===== src/rtl/pipe_stage_skid.sv =====
// Pipeline-boundary register with valid/ready handshake, flush, and an optional two-entry skid buffer.
// The control bundle reads CTRL_BUBBLE whenever the stage holds no entry, so an empty stage is always a no-op.
module pipe_stage_skid #(
  parameter int                 DATA_W      = 32,
  parameter int                 CTRL_W      = 11,
  parameter logic [CTRL_W-1:0]  CTRL_BUBBLE = '0,
  parameter int                 SKID_EN     = 1,
  parameter int                 CNT_W       = 16
) (
  input  logic              clock,
  input  logic              reset,
  input  logic              flush,
  input  logic              in_valid,
  output logic              in_ready,
  input  logic [DATA_W-1:0] in_data,
  input  logic [CTRL_W-1:0] in_ctrl,
  output logic              out_valid,
  input  logic              out_ready,
  output logic [DATA_W-1:0] out_data,
  output logic [CTRL_W-1:0] out_ctrl,
  output logic [1:0]        occupancy,
  output logic [CNT_W-1:0]  stall_cycles
);

  // State encoding equals the number of held entries, so occupancy is the state register itself.
  typedef enum logic [1:0] {
    EMPTY = 2'd0,
    ONE   = 2'd1,
    TWO   = 2'd2
  } state_t;

  typedef struct packed {
    logic [DATA_W-1:0] data;
    logic [CTRL_W-1:0] ctrl;
  } entry_t;

  localparam entry_t          BUBBLE_ENTRY = entry_t'({{DATA_W{1'b0}}, CTRL_BUBBLE});
  localparam entry_t          ZERO_ENTRY   = '0;
  localparam logic [CNT_W-1:0] CNT_ONE     = {{(CNT_W-1){1'b0}}, 1'b1};
  localparam logic [CNT_W-1:0] CNT_MAX     = '1;

  state_t state_q, state_d;
  entry_t main_q, main_d;
  entry_t skid_q, skid_d;
  entry_t in_entry;

  logic push;
  logic pop;

  assign in_entry  = '{data: in_data, ctrl: in_ctrl};
  assign out_valid = (state_q != EMPTY);
  assign out_data  = main_q.data;
  assign out_ctrl  = main_q.ctrl;
  assign occupancy = state_q;

  assign push = in_valid & in_ready;
  assign pop  = out_valid & out_ready;

  // NOTE: every signal written here gets a default first, otherwise an unassigned path infers a latch.
  always_comb begin
    state_d = state_q;
    main_d  = main_q;
    skid_d  = skid_q;
    if (flush) begin
      state_d = EMPTY;
      main_d  = BUBBLE_ENTRY;
      skid_d  = ZERO_ENTRY;
    end else begin
      unique case (state_q)
        EMPTY: begin
          if (push) begin
            state_d = ONE;
            main_d  = in_entry;
          end
        end
        ONE: begin
          if (push && pop) begin
            main_d = in_entry;
          end else if (push && (SKID_EN != 0)) begin
            state_d = TWO;
            skid_d  = in_entry;
          end else if (pop) begin
            state_d = EMPTY;
            main_d  = BUBBLE_ENTRY;
          end
        end
        TWO: begin
          // The skid entry was accepted after main, so it can only move up once main leaves.
          if (pop) begin
            state_d = ONE;
            main_d  = skid_q;
            skid_d  = ZERO_ENTRY;
          end
        end
        default: begin
          state_d = EMPTY;
          main_d  = BUBBLE_ENTRY;
          skid_d  = ZERO_ENTRY;
        end
      endcase
    end
  end

  // NOTE: sequential state uses non-blocking assignments so every register samples pre-edge values.
  always_ff @(posedge clock) begin
    if (reset) begin
      state_q <= EMPTY;
      main_q  <= BUBBLE_ENTRY;
      skid_q  <= ZERO_ENTRY;
    end else begin
      state_q <= state_d;
      main_q  <= main_d;
      skid_q  <= skid_d;
    end
  end

  // Counts stalled edges independently of flush; only reset clears it.
  always_ff @(posedge clock) begin
    if (reset) begin
      stall_cycles <= '0;
    end else if (out_valid && !out_ready && (stall_cycles != CNT_MAX)) begin
      stall_cycles <= stall_cycles + CNT_ONE;
    end
  end

  generate
    if (SKID_EN != 0) begin : g_skid
      // Registered ready breaks the out_ready -> in_ready path; the skid slot absorbs the in-flight entry.
      logic ready_q;

      always_ff @(posedge clock) begin
        if (reset) begin
          ready_q <= 1'b1;
        end else begin
          ready_q <= (state_d != TWO);
        end
      end

      assign in_ready = ready_q;
    end else begin : g_noskid
      assign in_ready = !out_valid | out_ready;
    end
  endgenerate

endmodule

===== config.mk =====
export PLATFORM = ihp-sg13g2
export DESIGN_NAME = pipe_stage_skid
export DESIGN_NICKNAME = d
export VERILOG_FILES = /design/src/rtl/pipe_stage_skid.sv
export SDC_FILE = /design/constraint.sdc
export NUM_CORES = 1
export LEC_CHECK = 0
export BUFFER_PORTS_ARGS = -buffer_cell sg13g2_buf_2
export CORE_MARGIN = 20
export CORE_UTILIZATION = 50
export CTS_BUF_LIST = sg13g2_buf_8
export DETAILED_ROUTE_END_ITERATION = 16
export GPL_ROUTABILITY_DRIVEN = 0
export HOLD_SLACK_MARGIN = 0.03
export PLACE_DENSITY = 0.78
export SLEW_MARGIN = 15
export SYNTH_ARGS = -nofsm -noshare
export SYNTH_HDL_FRONTEND = slang
export SYNTH_SLANG_ARGS = --single-unit

===== constraint.sdc =====
create_clock -name clock -period 1.15 [get_ports clock]
set_input_delay 0.0575 -clock clock [delete_from_list [all_inputs] [get_ports clock]]
set_output_delay 0.0575 -clock clock [all_outputs]
set_load 0.02 [all_outputs]

## Word level (Yosys, flattened, before mapping)

Cells that the tools add are included.

- Output and inout bits: 63
- Bits of input ports: 48
- Register bits after elaboration: 105
- Word-level logic and storage cells: 45

- Equality and inequality tests: 10
- Bitwise gates (word level): 3
- $add $sub $neg: 1
- Reductions and logical operators: 9
- Mux-type cells: 15

Operators by type and width:

| cell | number |
|---|---|
| $mux W43 | 6 |
| $pmux W43 S3 | 2 |
| $add A16 B1 Y16 const B | 1 |
| $ne A16 B16 Y1 const B | 1 |
| $mux W2 | 6 |
| $ne A2 B2 Y1 const B | 5 |
| $reduce_and A4 Y1 | 2 |
| $ne A3 B3 Y1 const B | 2 |
| $pmux W2 S3 | 1 |
| $logic_and A1 B1 Y1 | 3 |
| $and A1 B1 Y1 | 2 |
| $eq A2 B1 Y1 const B | 1 |
| $eq A2 B2 Y1 const B | 1 |
| $logic_not A2 Y1 | 1 |
| $reduce_bool A2 Y1 | 1 |
| $reduce_or A2 Y1 | 1 |
| $logic_not A1 Y1 | 1 |
| $not A1 Y1 | 1 |

## Depth between registers and ports, before layout

Gate-level depths: netlist of run 1.

- Depth after elaboration: 8
- Depth in mapped cells: 8
- Mapped depth without buffers: 5

## Worst setup path after synthesis of run 1

Ideal clock, no wire load.

- Kind: register to register
- Start point: reg state_q[0], in the netlist occupancy[0]
- End point: reg stall_cycles[8]
- Arrival time: 1.086 ns
- Clock period less this slack: 1.207 ns
- Cell stages (with the launch flop): 7
- Path slack: -0.057 ns
- Required time: 1.028 ns
- Setup time: 0.122 ns
- Cells stage by stage: dfrbpq_1 -> buf_2 -> nor2_1 -> inv_1 -> nand2_1 -> nor4_1 -> mux2_1

- Word-level cells in the longest chain between the ends: 3

Ends and longest elaborated chain:

| item | RTL line | source |
|---|---|---|
| start: declaration | 42 | `state_t state_q, state_d;` |
| start signal: assignment | 111 | `state_q <= state_d;` |
| $reduce_bool A2 Y1 | 51 | `assign out_valid = (state_q != EMPTY);` |
| net out_valid | 17 | `output logic out_valid,` |
| $logic_and A1 B1 Y1 (2 in a row) | 121 | `end else if (out_valid && !out_ready && (stall_cycles != CNT_MAX)) begin` |
| end signal: assignment | 122 | `stall_cycles <= stall_cycles + CNT_ONE;` |
| end: declaration | 22 | `output logic [CNT_W-1:0] stall_cycles` |

The timed path passes the listed nets, and every way through them passes these cells.
A chain may end at the register's enable or synchronous reset.

## Worst setup path in the final report of run 1

- Start point: reg stall_cycles[4]
- End point: reg stall_cycles[13]

- Word-level cells in the longest chain between the ends: 2
- Elaborated cells between the ends (all ways): 3
- Those cells by class: add/sub: 1; eq/ne: 1; reduce/logical: 1

Ends and longest elaborated chain:

| item |
|---|
| parallel branches: the longest is 2 deep, another holds $add A16 B1 Y16 |

Several ways; the timed one is not identified.

==> flow_metrics.py, run 1 <==
metrics = {
    "outcome": {
        "outcome": "finished with violations",
        "violations": "fanout limit, setup timing",
    },
    "layout": {
        "diodes": 0,
        "drive_gt1_frac": 0.231,
        "nets": 919,
        "area_growth_pct": 43.6,
        "finish.utilization": 0.748,
        "nFillCells": 752,
    },
    "routing": {
        "wl_per_cell_um": 24.7,
        "drt_drc_violations_left": 0,
        "routed_wl_um": 21800,
        "ant_nets": 0,
        "via_per_inst": 5.85,
        "topRoutingLayerUsed": "Metal5",
        "routed-wl-metal4_um": 1190,
        "drtPass1Iterations": 4,
        "vias": 5173,
        "wl_metal3_um": 8630,
        "metal2_length_um": 12000,
        "drt_iter0_drc": 263,
    },
    "yosys": {
        "synth_most_common_cell": "dfrbpq_1",
        "synthTopCellsByArea": "dfrbpq_1 (58%), a21oi_1 (10%), a22oi_1 (5.3%)",
        "synth_xor_area_frac": 0,
        "netlist_top_cells_count": "dfrbpq_1 (105), a21oi_1 (99), nand2_1 (49)",
        "yosys_warnings": 1,
        "synth-main-ff-cell": "dfrbpq_1",
        "synth-seq-cells": 105,
        "synth_compound_area_frac": 0.205,
        "ys_types": 27,
        "syn_avg_cell_area_um2": 17.0,
        "syn-cell-area_um2": 8930,
        "synth-seq-area-share": 0.576,
        "synth_comb_area_leader": "compound AO/OA/AOI/OAI gates",
        "synth_simple_gate_area_frac": 0.152,
        "yosysTopAreaCell": "dfrbpq_1",
        "synthCells": 525,
        "yosys.area.top_type_share": 0.576,
        "muxShareOfSynthArea": 0.0142,
    },
    "cts": {
        "cts_tree": "built",
        "path_clk_slew_ns": 0.03,
        "cts.htree.levels": 4,
        "clock_latency_ns": 0.23,
        "clk_path_buf_depth": 2,
        "cts_buffers": 17,
        "clock-sinks": 105,
        "cts-root-buf": "buf_8",
    },
    "grt": {
        "grt_pass1_wl_um": 33100,
        "grt_pass1_vias": 4981,
        "grt_max_degree": 17,
        "antenna_found_initial": 0,
        "grt_usage": 0.0940,
        "globalRouteOverflowTotal": 0,
    },
    "placement": {
        "numPortBuffers": 110,
        "dp.final_hpwl_um": 15700,
    },
    "sta": {
        "worst_slack_ns": -0.00590,
        "tightest_slew_ns": 0.227,
        "finalHoldViolCount": 0,
        "drv_slew": 0,
        "relSlewSlack": 0.909,
        "min_period_ns": 1.16,
        "layout_worst_path_cycle_share": 1.01,
        "finalClockSkew_ns": 0.00507,
        "setup_tns_ns": -0.0162,
        "drv_fanout": 1,
        "fmax_mhz": 865,
        "setup_viol": 4,
        "rsz0062_at_grt": "true",
    },
    "floorplan": {
        "initial_core_util": 0.521,
        "num_io_pins": 111,
        "fp.dieW_um": 174,
        "die_area_um2": 30200,
        "die_y_um": 174,
        "num_rows": 34,
        "taps": 0,
        "core_um2": 17100,
    },
    "setup_path": {
        "critPathKind": "reg -> reg",
        "path_cells": "nand4_1, buf_1, nor4_2, buf_2, nand3_1, a221oi_1",
        "path_delay_family": "simple AND/OR/NAND/NOR gates",
        "slowest_stage": "dfrbpq_2",
        "cp_slowest_stage_delay_ns": 0.20,
        "critical_path.endpoint_type": "register",
        "ff2ff_setup_slack_ns": -0.006,
        "crit_fanout": 5,
        "start_kind": "register",
        "path_buf_inv": 2,
        "arrival_ns": 1.24,
        "cp.required_ns": 1.23,
    },
    "power": {
        "power_leakage_nw": 359,
        "cellPowerDensity_nw_per_um2": 613,
        "ir_drop_mv": 7.58,
    },
    "job": {
        "maxCapViolCount": 0,
    },
    "hold_path": {
        "hp-class": "in -> reg",
    },
}
## registers in the layout, indices dropped and copies added, names as in the netlist
register and count:
occupancy 2, skid_q 43, in_ready 1, out_ctrl 11, stall_cycles 16, out_data 32
## layout make-up
| type | count | area, µm² | area share |
|---|---|---|---|
| clock inverter | 15 | 81.6 | 0.00636 |
| multi-input combinational | 355 | 3450 | 0.269 |
| sequential | 105 | 5150 | 0.402 |
| tie | 105 | 762 | 0.0594 |
| timing repair buffer | 275 | 2910 | 0.227 |
| clock buffer | 17 | 401 | 0.0312 |
| inverter | 12 | 65.3 | 0.00509 |
## report_power, final
part	switching [mW]	total [mW]	internal [mW]
Sequential	0.0359	5.08	5.04
Combinational	0.410	0.751	0.341
Clock	0.920	2.04	1.12
Total	1.37	7.87	6.50
## stage by stage
| step | setup WS, ns | hold slack [ns] | cell area [µm²] | instances | total power [mW] |
|---|---|---|---|---|---|
| final | -0.00590 | 0.0960 | 12800 | 884 | 7.87 |
| after global routing | -0.0914 | 0.0859 | 12800 | 884 | 8.09 |
| after CTS | -0.00143 | 0.0302 | 12400 | 861 | 7.83 |
| after detailed placement | -0.0803 | 0.249 | 11200 | 782 | 5.71 |
| after global placement | 0.00781 | 0.248 | 11200 | 782 | 5.69 |
| after floorplan | 0.000203 | 0.171 | 9710 | 629 | 5.43 |
## metal layers
| metal | vias up | track usage |
|---|---|---|
| Metal1 | 2570 | - |
| Metal5 | - | 0 |
| Metal4 | 2 | 0.00224 |
| Metal2 | 2375 | 0.256 |
| Metal3 | 226 | 0.133 |
## worst min-delay path: cells and delay by family
kind                   cells  cell delay, ns
buffers and inverters      2            0.19
AND/OR/NAND/NOR            1            0.04
## logic make-up after synthesis
kind of cell           after synthesis
AOI/OAI and AO/OA                  192
and+or+nand+nor                    156
DFF                                105
buffers and inverters               64
muxes                                7
other                                1
## placed cells by master, fill, tap and decap left out
master         Yosys  routed
a21oi_1           99      94
nand2_2            0       1
or3_1              1       1
nor2b_2            1       2
a21o_1             1       1
nor2_2             0       1
a21oi_2            0       5
o21ai_1           46      46
dfrbpq_2           0       6
nor3_2             0       1
dfrbpq_1         105      99
buf_1             42      70
buf_4              0      15
and4_1             2       2
buf_2             10     136
nand4_1            5       5
nand3_1           48      48
nand3b_1           2       2
a221oi_1           2       2
nor4_1             9       1
or2_2              1       1
buf_8              0      27
dlygate4sd3_1      0      44
nor3_1             9       8
nand2b_1           1       1
and2_1             2       2
nand2_1           49      48
tiehi              1     105
nor2_1            18      17
mux2_1             7       7
or2_1              1       1
nor4_2             1       9
nor2b_1            6       5
a22oi_1           44      44
inv_1             12      27
## path summary, 6_finish.rpt
| check | start | depth (start not counted) | to |
|---|---|---|---|
| setup reg to reg | stall_cycles[4] | 6 | stall_cycles[13] |
| setup / recovery | stall_cycles[4] | 6 | stall_cycles[13] |
| hold / removal | out_ready | 3 | occupancy[1] |
| hold reg to reg | skid_q[5] | 2 | skid_q[5] |
## what timing repair did
action,4_1_cts,5_1_grt
hold endpoints to repair,44,1
setup endpoints to repair,42,93
pin swaps,3,13
gates resized for setup,10,45
setup buffers,4,22
hold buffers,43,1
No activity file was read; power rests on OpenSTA's default activity.
==> run 2, diff against run 1 <==
--- a/config.mk
+++ b/config.mk
@@ -12,7 +12,7 @@
 export DETAILED_ROUTE_END_ITERATION = 16
 export GPL_ROUTABILITY_DRIVEN = 0
 export HOLD_SLACK_MARGIN = 0.03
-export PLACE_DENSITY = 0.78
+export PLACE_DENSITY = 0.75
 export SLEW_MARGIN = 15
 export SYNTH_ARGS = -nofsm -noshare
 export SYNTH_HDL_FRONTEND = slang
==> constraint.sdc (replaced) <==
create_clock -name clock -period 1.3 [get_ports clock]
set_input_delay 0.065 -clock clock [delete_from_list [all_inputs] [get_ports clock]]
set_output_delay 0.065 -clock clock [all_outputs]
set_load 0.02 [all_outputs]
==> flow_metrics.py, run 2 (same netlist as run 1, synthesis figures left out) <==
metrics = {
    "setup_path": {
        "cp.required_ns": 1.40,
        "path_delay_family": "buffers and inverters",
        "critical_path.endpoint_type": "register",
        "crit_top_cell": "buf_2",
        "ff2ff_setup_slack_ns": 0.07,
        "start_kind": "register",
        "critPathKind": "reg -> reg",
        "arrival_ns": 1.33,
        "crit_fanout": 8,
        "cp.depth": 9,
        "path_cells": "nand3b_1, a22oi_1, buf_2, buf_8, buf_2, buf_8, buf_2, o21ai_1, a21oi_1",
        "r2r-start": "occupancy[1]",
        "reg2reg_to": "out_data[30]",
        "path_buf_inv": 5,
        "slowest_stage": "dfrbpq_2",
        "cp_slowest_stage_delay_ns": 0.22,
        "reg2reg_depth": 9,
    },
    "grt": {
        "top_usage_layer": "Metal2",
        "globalRouteOverflowTotal": 0,
        "antenna_found_initial": 0,
        "grt_max_degree": 17,
        "use_metal2": 0.239,
        "grt_pass1_vias": 4820,
        "grt_pass1_wl_um": 32300,
        "groute.layer.metal3.usage": 0.139,
        "gr-usage-metal4": 0,
        "grt_usage": 0.0916,
    },
    "sta": {
        "setup_tns_ns": 0,
        "finalClockSkew_ns": 0.00454,
        "drv_fanout": 1,
        "layout_worst_path_cycle_share": 0.945,
        "rsz0062_at_grt": "true",
        "min_period_ns": 1.23,
        "fmax_mhz": 814,
        "whs_ns": 0.0375,
        "setup_viol": 0,
        "drv_slew": 0,
        "relSlewSlack": 0.889,
        "finalHoldViolCount": 0,
        "tightest_slew_ns": 0.277,
    },
    "job": {
        "maxCapViolCount": 0,
    },
    "routing": {
        "drt_drc_violations_left": 0,
        "ant_nets": 0,
        "vias": 4807,
        "wl_per_cell_um": 24.8,
        "drtPass1Iterations": 4,
        "routed_wl_um": 20600,
        "drt_iter0_drc": 264,
        "via_per_inst": 5.78,
    },
    "floorplan": {
        "die_y_um": 174,
        "initial_core_util": 0.521,
        "fp.dieW_um": 174,
        "taps": 0,
        "core_um2": 17100,
        "num_rows": 34,
        "die_area_um2": 30200,
        "num_io_pins": 111,
    },
    "hold_path": {
        "hp-class": "in -> reg",
        "hold_start": "in_data[27]",
        "whs_endpoint": "skid_q[38]",
        "hold_depth": 3,
    },
    "cts": {
        "clk_path_buf_depth": 2,
        "clock-sinks": 105,
        "cts_tree": "built",
        "cts-root-buf": "buf_8",
        "path_clk_slew_ns": 0.03,
        "cts.htree.levels": 4,
        "cts_buffers": 17,
        "clock_latency_ns": 0.23,
    },
    "outcome": {
        "violations": "fanout limit",
        "outcome": "finished with violations",
    },
    "layout": {
        "drive_gt1_frac": 0.188,
        "layout_common_cells": "buf_2 (126), tiehi (105), dfrbpq_1 (103)",
        "diodes": 0,
        "largest_reg_flops": 43,
        "nets": 874,
        "area_growth_pct": 34.3,
        "fin_cells": 831,
        "regMostFlops": "skid_q",
        "layout_commonest_cell": "buf_2",
    },
    "power": {
        "power_leakage_nw": 385,
        "ir_drop_mv": 8.35,
        "cellPowerDensity_nw_per_um2": 568,
        "total_power_mw": 6.82,
    },
    "placement": {
        "numPortBuffers": 110,
        "dp.final_hpwl_um": 16200,
        "dp.cells": 775,
    },
}
==> run 2: changes by cell type in the layout (fill, tap and decap cells not counted), sizes merged <==
cell         delta
dlygate4sd3    -15
buf            -30
inv             -8
==> run 2: timing repair <==
| action | CTS | global route |
|---|---|---|
| setup buffers | 2 | 1 |
| hold buffers | 28 | 1 |
| setup endpoints to repair | 7 | 21 |
| resized for setup | 2 | 2 |
| hold endpoints to repair | 29 | 1 |
| pin swaps | 1 | 1 |
==> run 2: metrics by stage <==
step                 util  instance area, µm²  setup WS (ns)
finish              0.700               12000         0.0711
CTS                 0.698               12000         0.0313
global route        0.700               12000       -0.00285
global placement    0.643               11000          0.121
floorplan               -                9690         0.0925
detailed placement  0.644               11000         -0.117
==> run 2: worst max path at each step <==
stage	start	to	slack, ns
2_1_floorplan	occupancy[0]	stall_cycles[8]	0.09
3_3_place_gp	occupancy[1]	stall_cycles[7]	0.12
3_5_place_dp	occupancy[1]	out_data[30]	-0.12
4_1_cts	occupancy[1]	out_data[30]	0.03
5_1_grt	occupancy[0]	out_ctrl[5]	-0.003
6_report	occupancy[1]	out_data[30]	0.07
==> run 2: per-layer routing <==
layer | part of all wire | wire [µm] | up-vias
Metal1 | - | - | 2476
Metal2 | 0.54 | 11200 | 2187
Metal3 | 0.42 | 8760 | 140
Metal4 | 0.032 | 667 | 4
Metal5 | 0.0014 | 29 | -
==> run 2: cell type report <==
type / instances / area, µm²
Fill cell: 838 / 5150
Sequential cell: 105 / 5150
Multi-Input combinational cell: 355 / 3330
Timing Repair Buffer: 230 / 2260
Tie cell: 105 / 762
Clock buffer: 17 / 401
Inverter: 12 / 65.3
Clock inverter: 7 / 38.1
==> run 2: tightest hold or removal path: stages <==
cell	delay (ns)
buf_2	0.06
nand3_1	0.04
a21oi_1	0.06
==> run 2: where the power goes <==
group	internal, mW	total, mW	switching, mW
combinational	0.241	0.584	0.343
clock	0.970	1.74	0.771
sequential	4.46	4.49	0.0303
==> run 3, diff against run 2 <==
--- a/config.mk
+++ b/config.mk
@@ -5,7 +5,7 @@
 export SDC_FILE = /design/constraint.sdc
 export NUM_CORES = 1
 export LEC_CHECK = 0
-export BUFFER_PORTS_ARGS = -buffer_cell sg13g2_buf_2
+export BUFFER_PORTS_ARGS = -buffer_cell sg13g2_buf_1
 export CORE_MARGIN = 20
 export CORE_UTILIZATION = 50
 export CTS_BUF_LIST = sg13g2_buf_8
==> flow_metrics.py, run 3 (same netlist as run 1, synthesis figures left out) <==
metrics = {
    "routing": {
        "wl_metal3_um": 8550,
        "vias": 4672,
        "via_per_inst": 5.68,
        "metal2_length_um": 10500,
        "drt_drc_violations_left": 0,
        "drtPass1Iterations": 4,
        "routed-wl-metal4_um": 494,
        "ant_nets": 0,
        "routed_wl_um": 19500,
        "wl_per_cell_um": 23.7,
        "drt_iter0_drc": 320,
    },
    "sta": {
        "drv_slew": 0,
        "finalClockSkew_ns": 0.00357,
        "setup_tns_ns": 0,
        "min_period_ns": 1.20,
        "drv_fanout": 1,
        "fmax_mhz": 832,
        "tightest_slew_ns": 0.262,
        "setup_viol": 0,
        "relSlewSlack": 0.895,
        "worst_slack_ns": 0.0976,
        "layout_worst_path_cycle_share": 0.925,
        "finalHoldViolCount": 0,
    },
    "placement": {
        "dp.final_hpwl_um": 15100,
        "placed_area_um2": 10800,
        "numPortBuffers": 110,
        "post-place-ws_ns": 0.0211,
    },
    "power": {
        "switchingPower_mw": 1.15,
        "ir_drop_mv": 13.3,
        "internal-power_mw": 5.63,
        "power_frac_clock": 0.259,
        "power_frac_comb": 0.079,
        "switching_share": 0.170,
        "cellPowerDensity_nw_per_um2": 578,
        "seqPwrFrac": 0.662,
        "power_leakage_nw": 396,
    },
    "grt": {
        "grt_pass1_vias": 4807,
        "globalRouteOverflowTotal": 0,
        "grt_pass1_wl_um": 31500,
        "grt_max_degree": 17,
        "antenna_found_initial": 0,
        "grt_usage": 0.0892,
    },
    "setup_path": {
        "critical_path.endpoint_type": "register",
        "cp_slowest_stage_delay_ns": 0.27,
        "path_cells": "inv_1, nor2_1, buf_8, buf_1, a22oi_1, a21oi_1",
        "startpoint": "occupancy[1]",
        "start_kind": "register",
        "slowest_stage": "dfrbpq_1",
        "crit_fanout": 8,
        "r2r-start": "occupancy[1]",
        "critPathKind": "reg -> reg",
        "arrival_ns": 1.30,
        "cp.required_ns": 1.40,
    },
    "job": {
        "maxCapViolCount": 0,
    },
    "layout": {
        "area_growth_pct": 31.4,
        "regMostFlops": "skid_q",
        "finish.utilization": 0.684,
        "nets": 865,
        "diodes": 0,
        "design_area_um2": 11700,
        "layout_common_cells": "buf_1 (171), dfrbpq_1 (105), tiehi (105)",
        "layout_commonest_cell": "buf_1",
        "drive_gt1_frac": 0.0584,
        "largest_reg_flops": 43,
    },
    "outcome": {
        "outcome": "finished with violations",
        "violations": "fanout limit",
    },
    "floorplan": {
        "initial_core_util": 0.521,
        "core_um2": 17100,
        "num_rows": 34,
        "die_area_um2": 30200,
        "taps": 0,
        "die_y_um": 174,
        "fp.dieW_um": 174,
        "num_io_pins": 111,
    },
    "cts": {
        "path_clk_slew_ns": 0.03,
        "clk_path_buf_depth": 2,
        "cts-root-buf": "buf_8",
        "cts_tree": "built",
        "cts.htree.levels": 4,
        "cts_buffers": 17,
        "clock_latency_ns": 0.23,
        "clock-sinks": 105,
    },
    "hold_path": {
        "hp-class": "in -> reg",
        "hold_start": "in_data[30]",
    },
}
==> run 3: changes by cell type in the layout (fill, tap and decap cells not counted), moves of 2 or more <==
cell	previous run	this run
a21oi_2	0	2
buf_1	68	171
dlygate4sd3_1	29	27
dfrbpq_2	2	0
buf_2	126	16
a21oi_1	99	97
dfrbpq_1	103	105
==> run 3: path summary, 6_finish.rpt <==
| kind | end | slack (ns) | cells past startpoint |
|---|---|---|---|
| setup / recovery | out_data[3] | 0.1 | 6 |
| hold / removal | skid_q[41] | 0.04 | 3 |
| setup reg to reg | out_data[3] | 0.1 | 6 |
| hold reg to reg | skid_q[33] | 0.30 | 2 |
==> run 3: per-stage QoR <==
step	power (mW)	cells	hold WS, ns
final	6.78	822	0.0362
after detailed placement	5.01	770	0.261
after global routing	6.99	822	0.0381
after floorplan	4.80	629	0.179
after global placement	4.99	770	0.250
after CTS	6.81	821	0.0314
==> run 3: final cells by class <==
class | instances | area, µm²
Clock inverter | 7 | 38.1
Sequential cell | 105 | 5140
Fill cell | 839 | 5410
Multi-Input combinational cell | 355 | 3350
Tie cell | 105 | 762
Inverter | 12 | 65.3
Clock buffer | 17 | 401
Timing Repair Buffer | 221 | 1970
==> run 3: timing repair <==
item	CTS	global route
setup buffers	0	1
resized for setup	0	7
hold buffers	27	0
setup endpoints to repair	0	48
hold endpoints to repair	27	0
==> run 3: power groups by stage <==
| stage | clock network [mW] | registers (mW) | logic, mW |
|---|---|---|---|
| after detailed placement | 0 | 4.53 | 0.473 |
| after global placement | 0 | 4.53 | 0.464 |
| after global routing | 1.91 | 4.49 | 0.593 |
| after floorplan | 0 | 4.57 | 0.234 |
| after CTS | 1.80 | 4.49 | 0.527 |
| final | 1.76 | 4.49 | 0.535 |
==> run 3: critical path: cells and delay by family (launching register included) <==
kind / cells / cell delay, ns
AO/OA/AOI/OAI: 2 / 0.20
buffers and inverters: 3 / 0.43
AND/OR/NAND/NOR: 1 / 0.18
flip-flops: 1 / 0.27
==> run 3: routing by layer <==
layer,share of wire,track usage,vias up
Metal1,-,-,2458
Metal5,0,0,-
Metal2,0.54,0.237,2112
Metal3,0.44,0.132,102
Metal4,0.025,0,0
